### src/rtl/pc_npc_unit_pkg.sv
// Shared next-PC opcodes and reset address for the
// fetch-side PC unit and the ID-stage decoder.
package pc_npc_unit_pkg;

  localparam logic [3:0] NPC_SEQ  = 4'd0;
  localparam logic [3:0] NPC_BEQ  = 4'd1;
  localparam logic [3:0] NPC_J    = 4'd2;
  localparam logic [3:0] NPC_JR   = 4'd3;
  localparam logic [3:0] NPC_JALR = 4'd4;
  localparam logic [3:0] NPC_BNE  = 4'd5;
  localparam logic [3:0] NPC_BGTZ = 4'd6;
  localparam logic [3:0] NPC_BLEZ = 4'd7;
  localparam logic [3:0] NPC_BGEZ = 4'd8;
  localparam logic [3:0] NPC_BLTZ = 4'd9;

  localparam logic [31:0] RESET_PC_DEF = 32'h0000_3000;

endpackage

### src/rtl/pc_npc_unit_branch_cmp.sv
// Branch condition evaluation for the ID-stage branch.
// Only conditional codes can raise cond_o.
module branch_cmp
  import pc_npc_unit_pkg::*;
(
  input  logic [3:0]  npc_op,
  input  logic [31:0] rd1,
  input  logic [31:0] rd2,
  output logic        cond_o
);

  // Evaluate the compare selected by the next-PC code
  always_comb begin
    cond_o = 1'b0;
    case (npc_op)
      NPC_BEQ:  cond_o = (rd1 == rd2);
      NPC_BNE:  cond_o = (rd1 != rd2);
      NPC_BGTZ: cond_o = ($signed(rd1) >  32'sd0);
      NPC_BLEZ: cond_o = ($signed(rd1) <= 32'sd0);
      NPC_BGEZ: cond_o = ($signed(rd1) >= 32'sd0);
      NPC_BLTZ: cond_o = ($signed(rd1) <  32'sd0);
      default:  cond_o = 1'b0;
    endcase
  end

endmodule

### src/rtl/pc_npc_unit.sv
// Fetch PC, IF/ID PC and next-PC selection with
// delay-slot semantics and a taken-redirect counter.
module pc_npc_unit
  import pc_npc_unit_pkg::*;
#(
  parameter logic [31:0] RESET_PC = RESET_PC_DEF,
  parameter int          CNT_W    = 32
) (
  input  logic             clk,
  input  logic             reset,
  input  logic             stall,
  input  logic [3:0]       npc_op,
  input  logic [31:0]      instr_D,
  input  logic [31:0]      rd1,
  input  logic [31:0]      rd2,
  output logic [31:0]      pc_F,
  output logic [31:0]      pc_D,
  output logic [31:0]      pc8_D,
  output logic             taken_D,
  output logic             adel_F,
  output logic [CNT_W-1:0] taken_cnt
);

  logic [31:0]      pc_f_q, pc_f_d;
  logic [31:0]      pc_d_q, pc_d_d;
  logic [CNT_W-1:0] cnt_q, cnt_d;
  logic [31:0]      br_tgt, j_tgt, tgt, npc;
  logic             cond;
  logic             unused_opc;

  branch_cmp u_cmp (
    .npc_op (npc_op),
    .rd1    (rd1),
    .rd2    (rd2),
    .cond_o (cond)
  );

  assign unused_opc = ^instr_D[31:26];

  assign br_tgt = pc_d_q + 32'd4
                + {{14{instr_D[15]}}, instr_D[15:0], 2'b00};
  assign j_tgt  = {pc_d_q[31:28], instr_D[25:0], 2'b00};

  // Redirect decision and target for the ID instruction
  always_comb begin
    taken_D = 1'b0;
    tgt     = br_tgt;
    case (npc_op)
      NPC_J: begin
        taken_D = 1'b1;
        tgt     = j_tgt;
      end
      NPC_JR, NPC_JALR: begin
        taken_D = 1'b1;
        tgt     = rd1;
      end
      NPC_BEQ, NPC_BNE, NPC_BGTZ,
      NPC_BLEZ, NPC_BGEZ, NPC_BLTZ: begin
        taken_D = cond;
      end
      default: begin
        taken_D = 1'b0;
      end
    endcase
  end

  assign npc = taken_D ? tgt : pc_f_q + 32'd4;

  // Next state: a stall holds all three registers
  always_comb begin
    pc_f_d = pc_f_q;
    pc_d_d = pc_d_q;
    cnt_d  = cnt_q;
    if (!stall) begin
      pc_f_d = npc;
      pc_d_d = pc_f_q;
      cnt_d  = cnt_q + {{(CNT_W-1){1'b0}}, taken_D};
    end
  end

  // PC and counter registers, async reset
  always_ff @(posedge clk or posedge reset) begin
    if (reset) begin
      pc_f_q <= RESET_PC;
      pc_d_q <= 32'd0;
      cnt_q  <= '0;
    end else begin
      pc_f_q <= pc_f_d;
      pc_d_q <= pc_d_d;
      cnt_q  <= cnt_d;
    end
  end

  assign pc_F      = pc_f_q;
  assign pc_D      = pc_d_q;
  assign pc8_D     = pc_d_q + 32'd8;
  assign adel_F    = (pc_f_q[1:0] != 2'b00);
  assign taken_cnt = cnt_q;

endmodule

### config.mk
export PLATFORM = ihp-sg13g2
export DESIGN_NAME = pc_npc_unit
export DESIGN_NICKNAME = d
export VERILOG_FILES = /design/src/rtl/pc_npc_unit_pkg.sv /design/src/rtl/pc_npc_unit_branch_cmp.sv /design/src/rtl/pc_npc_unit.sv
export SDC_FILE = /design/constraint.sdc
export NUM_CORES = 1
export LEC_CHECK = 0
export ABC_AREA = 1
export BUFFER_PORTS_ARGS = -buffer_cell sg13g2_buf_1
export CORE_UTILIZATION = 59
export CTS_BUF_LIST = sg13g2_buf_16
export CTS_CLUSTER_SIZE = 7
export DETAILED_ROUTE_END_ITERATION = 7
export PLACE_DENSITY_LB_ADDON = 0.1
export SYNTH_ARGS = -nofsm -noshare
export SYNTH_HDL_FRONTEND = slang
export SYNTH_SLANG_ARGS = --single-unit
export TNS_END_PERCENT = 30
### constraint.sdc
create_clock -name clk -period 4.8 [get_ports clk]
set_input_delay 0.48 -clock clk [delete_from_list [all_inputs] [get_ports clk]]
set_output_delay 0.48 -clock clk [all_outputs]
set_load 0.005 [all_outputs]
==> run summary, run 1 <==
Final Cycle Share: 73.33%
clock sink count: 96
DPL Wire Length: 26.88 mm
WP data arrival: 3040 ps
syn_nets: 1107
worst hold path class: reg -> reg
Die Wd: 184.6 microns
fin area: 15530 sq um
R2R Path Start: pc_F[2]
RSZ-0062 raised after global routing: false
Avg WL per Cell: 25.93 microns
post-route core utilization: 70.56%
Tmin final: 3520 ps
P&R area growth vs syn: 17.52%
Clock Latency Late Sink: 220 ps
vias in the first global route: 7022
Worst VDD drop: 6.597 mV
routability cong.: 0.5449
initial antenna violation count: 0
Crit path max-delay family: simple AND/OR/NAND/NOR gates
first-pass GRT wire length: 48.40 mm
share of cells above drive strength 1: 5.929%
Die ar.: 34090 sq um
pre-CTS WS: 1319 ps
post-route setup slack: 1280 ps
Fin. Hold Viols: 0
FF/Latch Area: 4703 sq um
# setup viols final: 0
Via Count: 7299
Cell Chain, Critical Path: nand2_2 -> nor2b_2 -> nand2_2 -> nor3_2 -> nand2_2 -> nor2b_2 -> nand2_2 -> nor2b_2 -> nand2_2 -> nor2b_2 -> nand2_2 -> nor2_2 -> nand3_1 -> nor3_2 -> nand4_1 -> nor3_2 -> nand2_2 -> nor2b_2 -> nand2_1 -> nor2b_2 -> nand2_1 -> xnor2_1 -> buf_1
number of port buffers: 226
Fin Setup TNS: 0 ps
PwrDens: 196.6 nW/um^2
Clock Tree Buf Depth: 2
setup bufs post-CTS: 0
# diodes: 0
area of the multi-input gates: 7341 sq um
sequential element share of the synthesized area: 35.60%
Worst Hold Path EP: taken_cnt[31]
Well-Tap Cells: 0
placed cell area: 14760 sq um
DRT iter0 DRCs: 457
Num CTS Buffers: 17
Final Total Pwr: 3.053 mW
largest net degree at the start of global routing: 17
CP max stage delay: 310 ps
ys flop type: dfrbpq_1
R2R cell count: 27
CTS root buffer: buf_16
Initial Util: 60.04%
Worst-Margin Slew: 308.5 ps
Final Max Slew Viols: 0
critical path class: reg -> out
Core ar.: 22010 sq um
fillcell total: 1134
Remaining DRCs: 0
final WL: 32.36 mm
Syn Area/Cell: 13.16 sq um
DR pass1 iterations: 5
most common cell after layout, fill and taps aside: buf_1
crit-path most repeated cell: nand2_2
io pins: 233
max-cap violation count: 0
chip height: 184.6 microns
Critical Path RT: 4320 ps
H-tree level count: 4
r2r endpoint: pc_F[31]
slowest CP cell: nand4_1
Hold Crit Depth: 1
CP Capture Type: output port
Synth Register Bits: 96
hold_sp: taken_cnt[31]
crit path max fanout: 7
startpoint types: flop
R2R Setup Slk: 1880 ps
Syn Inst Count: 1004
achievable frequency: 284.1 MHz
nets@finish: 1353
clk slew on worst S/H paths: 30 ps
Cell variety after synth: 34
TritonCTS clock tree: built
total congestion overflow: 0
cts hold-fix bufs: 0
violated checks: max-fanout violations
GR Util All Layers: 12.48%
Via density: 5.849
Post-DRT Antenna Nets: 0
Ys Warns: 1
synthesized area: 13210 sq um
Leak: 481.1 nW
max-fanout violation count: 1
row count: 39
Worst Path Buf+Inv: 1
status: complete, but fails checks
Fin Clk Skew: 10.28 ps
Max-slew headroom: 87.70%
commonest non-fill, non-tap cells in the layout: 285 x buf_1, 130 x nand2_1, 115 x o21ai_1, 113 x inv_1, 96 x dfrbpq_1
CTS resizes: 0
-- power breakdown --
part | switching (mW) | internal (mW)
Combinational | 0.490 | 0.363
Clock | 0.254 | 0.511
Sequential | 0.140 | 1.29
-- metrics by stage --
stage	std cells	hold WS [ps]
2_1_floorplan	1004	263.5
6_report	1248	272.9
4_1_cts	1248	275.2
3_3_place_gp	1231	265.6
5_1_grt	1248	282.5
3_5_place_dp	1231	268.8
-- cell families after synthesis --
family          after synthesis  share of synthesized area [%]
compound gates              200                          14.56
xor+xnor                    132                          14.50
buf+inv                     175                          8.844
flops                        96                          35.60
mux                           1                         0.1373
simple gates                400                          26.35
-- worst max-delay path by stage --
stage | start | to | slack (ps) | cells after the start
2_1_floorplan | pc_D[3] | pc8_D[31] | 2070 | 23
3_3_place_gp | rd1[7] | taken_cnt[31] | 1380 | 18
3_5_place_dp | rd1[7] | taken_cnt[31] | 1320 | 18
4_1_cts | pc_D[3] | pc8_D[31] | 1240 | 23
5_1_grt | pc_D[3] | pc8_D[31] | 900 | 23
6_report | pc_D[3] | pc8_D[31] | 1280 | 23
-- flip-flops by register name, indices dropped and copies added (netlist names) --
register   flops
pc_D          32
pc_F          32
taken_cnt     32
-- area by class of cell --
cell class	count	share of cell area, %
sequential	96	30.29
clock buffer	17	4.966
multi-input combinational	733	47.28
inverter	117	4.148
timing repair buffer	285	13.32
-- cell usage after synthesis, types with 2 or more instances --
cell	number	share of area, %
a21oi_1	48	3.3
a221oi_1	11	1.2
a22oi_1	25	2.1
and2_1	3	0.21
and3_1	2	0.19
buf_1	51	2.8
buf_4	2	0.22
buf_8	3	0.54
dfrbpq_1	96	36
inv_1	113	4.7
inv_2	4	0.22
nand2_1	130	7.1
nand2_2	30	2.5
nand2b_1	12	0.82
nand3_1	68	4.7
nand3b_1	2	0.19
nand4_1	14	1.2
nor2_1	71	3.9
nor2_2	9	0.74
nor2b_1	20	1.4
nor2b_2	6	0.58
nor3_1	11	0.76
nor3_2	6	0.74
nor4_1	13	1.1
o21ai_1	115	7.9
xnor2_1	77	8.5
xor2_1	55	6.0
-- routing by layer --
metal   GRT usage, %  vias to the layer above  wire length [microns]
Metal5             0                        -                      8
Metal4        0.4610                        2                   1343
Metal3         18.72                      208                  13830
Metal2         32.23                     3231                  17180
Metal1             -                     3858                      -
Note: power is estimated with default switching activity, not from simulation.
==> run 2: changes to the inputs <==
--- a/config.mk
+++ b/config.mk
@@ -5,9 +5,9 @@
 export SDC_FILE = /design/constraint.sdc
 export NUM_CORES = 1
 export LEC_CHECK = 0
-export ABC_AREA = 1
+export ABC_AREA = 0
 export BUFFER_PORTS_ARGS = -buffer_cell sg13g2_buf_1
-export CORE_UTILIZATION = 59
+export CORE_UTILIZATION = 50
 export CTS_BUF_LIST = sg13g2_buf_16
 export CTS_CLUSTER_SIZE = 7
 export DETAILED_ROUTE_END_ITERATION = 7
==> constraint.sdc (replaced) <==
create_clock -name clk -period 2.9 [get_ports clk]
set_input_delay 0.29 -clock clk [delete_from_list [all_inputs] [get_ports clk]]
set_output_delay 0.29 -clock clk [all_outputs]
set_load 0.005 [all_outputs]
==> run summary, run 2 <==
Core ar.: 26990 sq um
commonest non-fill, non-tap cells in the layout: 320 x buf_1, 95 x dfrbpq_1, 94 x nand2_1, 80 x nor2_1, 69 x xnor2_1
Syn Area/Cell: 14.19 sq um
CP Capture Type: output port
sequential element share of the synthesized area: 33.82%
clk slew on worst S/H paths: 30 ps
Die Wd: 201.8 microns
fin area: 16210 sq um
Initial Util: 51.52%
H-tree level count: 4
synthesized area: 13910 sq um
# diodes: 0
Tmin final: 2684 ps
Post-DRT Antenna Nets: 0
Fin Setup TNS: 0 ps
FF/Latch Area: 4705 sq um
final WL: 37.08 mm
startpoint types: flop
cell with the most instances after synthesis: dfrbpq_1
Clock Tree Buf Depth: 2
initial antenna violation count: 0
max-fanout violation count: 1
Num CTS Buffers: 17
violated checks: max-fanout violations
Final Max Slew Viols: 0
PwrDens: 373.6 nW/um^2
Die ar.: 40710 sq um
Cell variety after synth: 33
Ys Warns: 1
Critical Path RT: 2610 ps
post-route core utilization: 60.06%
Well-Tap Cells: 0
DR pass1 iterations: 5
Avg WL per Cell: 30.12 microns
Worst Path Buf+Inv: 2
fillcell total: 1542
TritonCTS clock tree: built
Fin Clk Skew: 6.975 ps
Clock Latency Late Sink: 220 ps
area of the multi-input gates: 8107 sq um
worst hold path class: reg -> reg
first-pass GRT wire length: 56.96 mm
Max-slew headroom: 82.86%
clock sink count: 96
number of port buffers: 226
P&R area growth vs syn: 16.58%
Via Count: 7732
CP max stage delay: 240 ps
WP data arrival: 2390 ps
commonest cells in the netlist: 96 x dfrbpq_1, 94 x nand2_1, 80 x nor2_1
ys flop type: dfrbpq_1
Syn Inst Count: 980
row count: 43
# setup viols final: 0
syn_nets: 1083
placed cell area: 15400 sq um
largest net degree at the start of global routing: 17
chip height: 201.8 microns
share of cells above drive strength 1: 2.681%
Remaining DRCs: 0
Worst VDD drop: 6.728 mV
Fin. Hold Viols: 0
critical path class: reg -> out
share of the synthesized area in the top cell type: 33.82%
max-cap violation count: 0
slowest CP cell: and4_2
most common cell after layout, fill and taps aside: buf_1
io pins: 233
Synth Register Bits: 96
cts hold-fix bufs: 0
Leak: 745.3 nW
routability cong.: 0.5820
vias in the first global route: 7905
status: complete, but fails checks
RSZ-0062 raised after global routing: false
cell taking the most area after synthesis: dfrbpq_1
DRT iter0 DRCs: 513
DPL Wire Length: 30.56 mm
CTS root buffer: buf_16
crit path max fanout: 5
Crit path max-delay family: simple AND/OR/NAND/NOR gates
total congestion overflow: 0
final hold slack: 285.5 ps
achievable frequency: 372.6 MHz
nets@finish: 1336
ranking of synthesized cells by area: dfrbpq_1 34%, xnor2_1 7.2%, xor2_1 6.5%, mux2_1 5.2%, nand2_1 4.9%
GR Util All Layers: 12.11%
Via density: 6.281
Cell Chain, Critical Path: and4_2 -> nand4_1 -> nor2_2 -> and4_2 -> and4_1 -> and2_2 -> nor2b_2 -> and3_2 -> nand4_1 -> buf_4 -> nor2_1 -> xor2_1 -> buf_1
Final Cycle Share: 92.54%
Worst-Margin Slew: 429.8 ps
## run 2: changes by cell type after synthesis, moves of 13 or more
| cell | before | now |
|---|---|---|
| buf_2 | 1 | 18 |
| nand2_2 | 30 | 0 |
| mux2_1 | 1 | 40 |
| a21o_1 | 0 | 14 |
| nor4_1 | 13 | 26 |
| and2_1 | 3 | 22 |
| inv_1 | 113 | 37 |
| o21ai_1 | 115 | 63 |
| a21oi_1 | 48 | 62 |
| a221oi_1 | 11 | 33 |
| nand3_1 | 68 | 42 |
| nand2_1 | 130 | 94 |
## run 2: worst paths after layout
check                              from            end  slack, ps  cells past startpoint
min reg2reg                taken_cnt[6]   taken_cnt[6]        290                      1
max in group asynchronous         reset        pc_F[9]       1720                      5
min                        taken_cnt[6]   taken_cnt[6]        290                      1
max                             pc_D[5]      pc8_D[30]        220                     13
max reg2reg                     pc_D[3]       pc_F[27]        450                     13
min in group asynchronous         reset  taken_cnt[10]        370                      2
## run 2: area by class of cell
class                   instances  share of cell area [%]
multi-input cells             752                   50.00
flip-flops and latches         96                   29.02
repair buffers                329                   14.98
clock buffers                  17                   4.756
inverters                      37                   1.242
## run 2: repair_timing
| action | 4_1_cts | 5_1_grt |
|---|---|---|
| setup buffers | 2 | 2 |
| pin swaps | 1 | 1 |
| setup endpoints to repair | 3 | 4 |
| gates resized for setup | 0 | 4 |
## run 2: metrics by stage
stage	cells	total power, mW	setup slack (ps)
final	1231	6.057	216.4
after global routing	1231	6.435	13.64
after CTS	1229	6.089	20.28
after detailed placement	1210	4.809	189.4
after global placement	1210	4.781	201.6
after floorplan	980	4.106	401.4
## run 2: power breakdown
part / total (mW) / internal [mW] / switching [mW]
registers: 2.66 / 2.31 / 0.355
clock network: 1.27 / 0.845 / 0.424
logic: 2.13 / 0.974 / 1.15
total: 6.06 / 4.13 / 1.93
## run 2: per-layer routing
metal	wire length (microns)	vias to the layer above	track usage, %
Metal3	17640	195	20.15
Metal1	-	3985	-
Metal4	1217	0	0.1623
Metal5	0	-	0
Metal2	18220	3552	29.07
## run 2: logic make-up after synthesis
group / after synthesis / share of synthesized area (%)
AND/OR/NAND/NOR: 382 / 24.39
AO/OA/AOI/OAI: 199 / 14.98
buffers and inverters: 132 / 7.920
XOR/XNOR: 131 / 13.67
flip-flops: 96 / 33.82
multiplexers: 40 / 5.219
==> run 3: changes to the inputs <==
==> constraint.sdc (replaced) <==
create_clock -name clk -period 2.9 [get_ports clk]
set_input_delay 0.145 -clock clk [delete_from_list [all_inputs] [get_ports clk]]
set_output_delay 0.145 -clock clk [all_outputs]
set_load 0.005 [all_outputs]
==> run summary, run 3 (synthesized netlist as in run 2, its figures left out) <==
Die Wd: 201.8 microns
status: complete, but fails checks
Clock Tree Buf Depth: 2
Cell Chain, Critical Path: and4_1 -> nand4_1 -> nor2_2 -> and4_2 -> and4_1 -> and2_2 -> nor2b_2 -> and3_1 -> nand4_1 -> buf_4 -> nor2_1 -> xor2_1 -> buf_1
cts hold-fix bufs: 0
pre-CTS WS: 262.0 ps
achievable frequency: 382.3 MHz
placed cell area: 15320 sq um
Crit path max-delay family: simple AND/OR/NAND/NOR gates
P&R area growth vs syn: 15.94%
logic gate share of total power: 35.2%
fin cells: 1224
final WL: 36.69 mm
Final Max Slew Viols: 0
max-cap violation count: 0
hold_sp: rd1[0]
share of cells above drive strength 1: 1.797%
crit path max fanout: 5
Fin Clk Skew: 13.38 ps
startpoint types: flop
R2R Path Start: pc_D[3]
Clock Latency Late Sink: 220 ps
Psw: 1.907 mW
CTS root buffer: buf_16
Core ar.: 26990 sq um
Via Count: 7850
Metal2 WL: 17.83 mm
Die ar.: 40710 sq um
Seq pwr share: 44.0%
CP Capture Type: output port
slowest CP cell: and4_2
commonest non-fill, non-tap cells in the layout: 321 x buf_1, 96 x dfrbpq_1, 94 x nand2_1, 80 x nor2_1, 69 x xnor2_1
Worst VDD drop: 5.422 mV
clk slew on worst S/H paths: 30 ps
Final Cycle Share: 90.21%
RSZ-0062 raised after global routing: false
routability cong.: 0.5853
first-pass GRT wire length: 55.92 mm
nets@finish: 1329
Via density: 6.413
io pins: 233
PwrDens: 373.4 nW/um^2
R2R cell count: 13
post-route setup slack: 283.9 ps
placed insts: 1203
Leak: 749.3 nW
max-fanout violation count: 1
Fin Setup TNS: 0 ps
violated checks: max-fanout violations
Hold Crit Depth: 3
Well-Tap Cells: 0
vias in the first global route: 7942
Net Sw Frac: 31.67%
DR pass1 iterations: 5
r2r endpoint: pc_F[27]
Metal3 wirelength from detailed routing: 17.49 mm
most common cell after layout, fill and taps aside: buf_1
Num CTS Buffers: 17
number of port buffers: 226
fin area: 16120 sq um
# diodes: 0
Fin. Hold Viols: 0
Initial Util: 51.52%
Critical Path RT: 2760 ps
R2R Setup Slk: 460 ps
clock sink count: 96
Tmin final: 2616 ps
largest net degree at the start of global routing: 17
worst hold path class: in -> reg
Worst Path Buf+Inv: 2
Worst-Margin Slew: 517.1 ps
DPL Wire Length: 30.17 mm
DRT iter0 DRCs: 526
row count: 43
Post-DRT Antenna Nets: 0
critical path class: reg -> out
H-tree level count: 4
post-route core utilization: 59.73%
# setup viols final: 0
WP data arrival: 2470 ps
Int Power: 4.113 mW
TritonCTS clock tree: built
clock share of power: 20.8%
Metal4 WL: 1.373 mm
total congestion overflow: 0
chip height: 201.8 microns
Avg WL per Cell: 29.97 microns
CP max stage delay: 250 ps
Worst Hold Path EP: pc_F[0]
Remaining DRCs: 0
initial antenna violation count: 0
GR Util All Layers: 11.88%
Max-slew headroom: 79.38%
-- run 3: power by group through the flow --
| stage | clock (mW) | combinational [mW] | sequential (mW) |
|---|---|---|---|
| floorplan | 0 | 1.60 | 2.51 |
| global placement | 0 | 2.11 | 2.66 |
| detailed placement | 0 | 2.13 | 2.66 |
| CTS | 1.27 | 2.14 | 2.65 |
| global route | 1.32 | 2.37 | 2.71 |
| finish | 1.25 | 2.12 | 2.65 |
-- run 3: final cells by class --
type / count / area [sq um]
Clock buffer: 17 / 771.1
Fill cell: 1544 / 10870
Inverter: 37 / 201.4
Multi-Input combinational cell: 752 / 8105
Sequential cell: 96 / 4703
Timing Repair Buffer: 322 / 2344
-- run 3: per-layer routing --
metal   up-vias  track usage [%]  share of wire, %
Metal4        0           0.1515               3.7
Metal1     3963                -                 -
Metal2     3657            28.23                49
Metal3      230            20.00                48
Metal5        -                0                 0
-- run 3: worst max-delay path by stage --
stage,cells after the start,endpoint,slack [ps],from
after global placement,12,pc8_D[30],310,pc_D[5]
after CTS,12,pc8_D[30],0.9,pc_D[5]
after detailed placement,12,pc8_D[30],260,pc_D[5]
final,13,pc8_D[30],280,pc_D[5]
after global routing,13,pc8_D[30],6,pc_D[5]
after floorplan,16,pc8_D[29],550,pc_D[6]
-- run 3: worst reg2reg max path, delay by kind of cell, from the launching register on --
family,cells,stage delay [ps]
AOI/OAI and AO/OA,6,1090
xor gates and xnor gates,1,150
buffers and inverters,3,460
DFF,1,180
and+or+nand+nor,3,440
-- run 3: timing repair --
item	in CTS	in global routing
cloned	0	0
gates resized for setup	0	1
pin swaps	1	2
setup buffers	0	4
endpoints found under the setup margin	1	4
-- run 3: per-stage QoR --
stage / power (mW) / hold slack [ps]
after floorplan: 4.106 / 268.1
after global placement: 4.771 / 269.7
after detailed placement: 4.792 / 271.2
after CTS: 6.065 / 152.5
after global routing: 6.403 / 119.2
final: 6.021 / 177.3
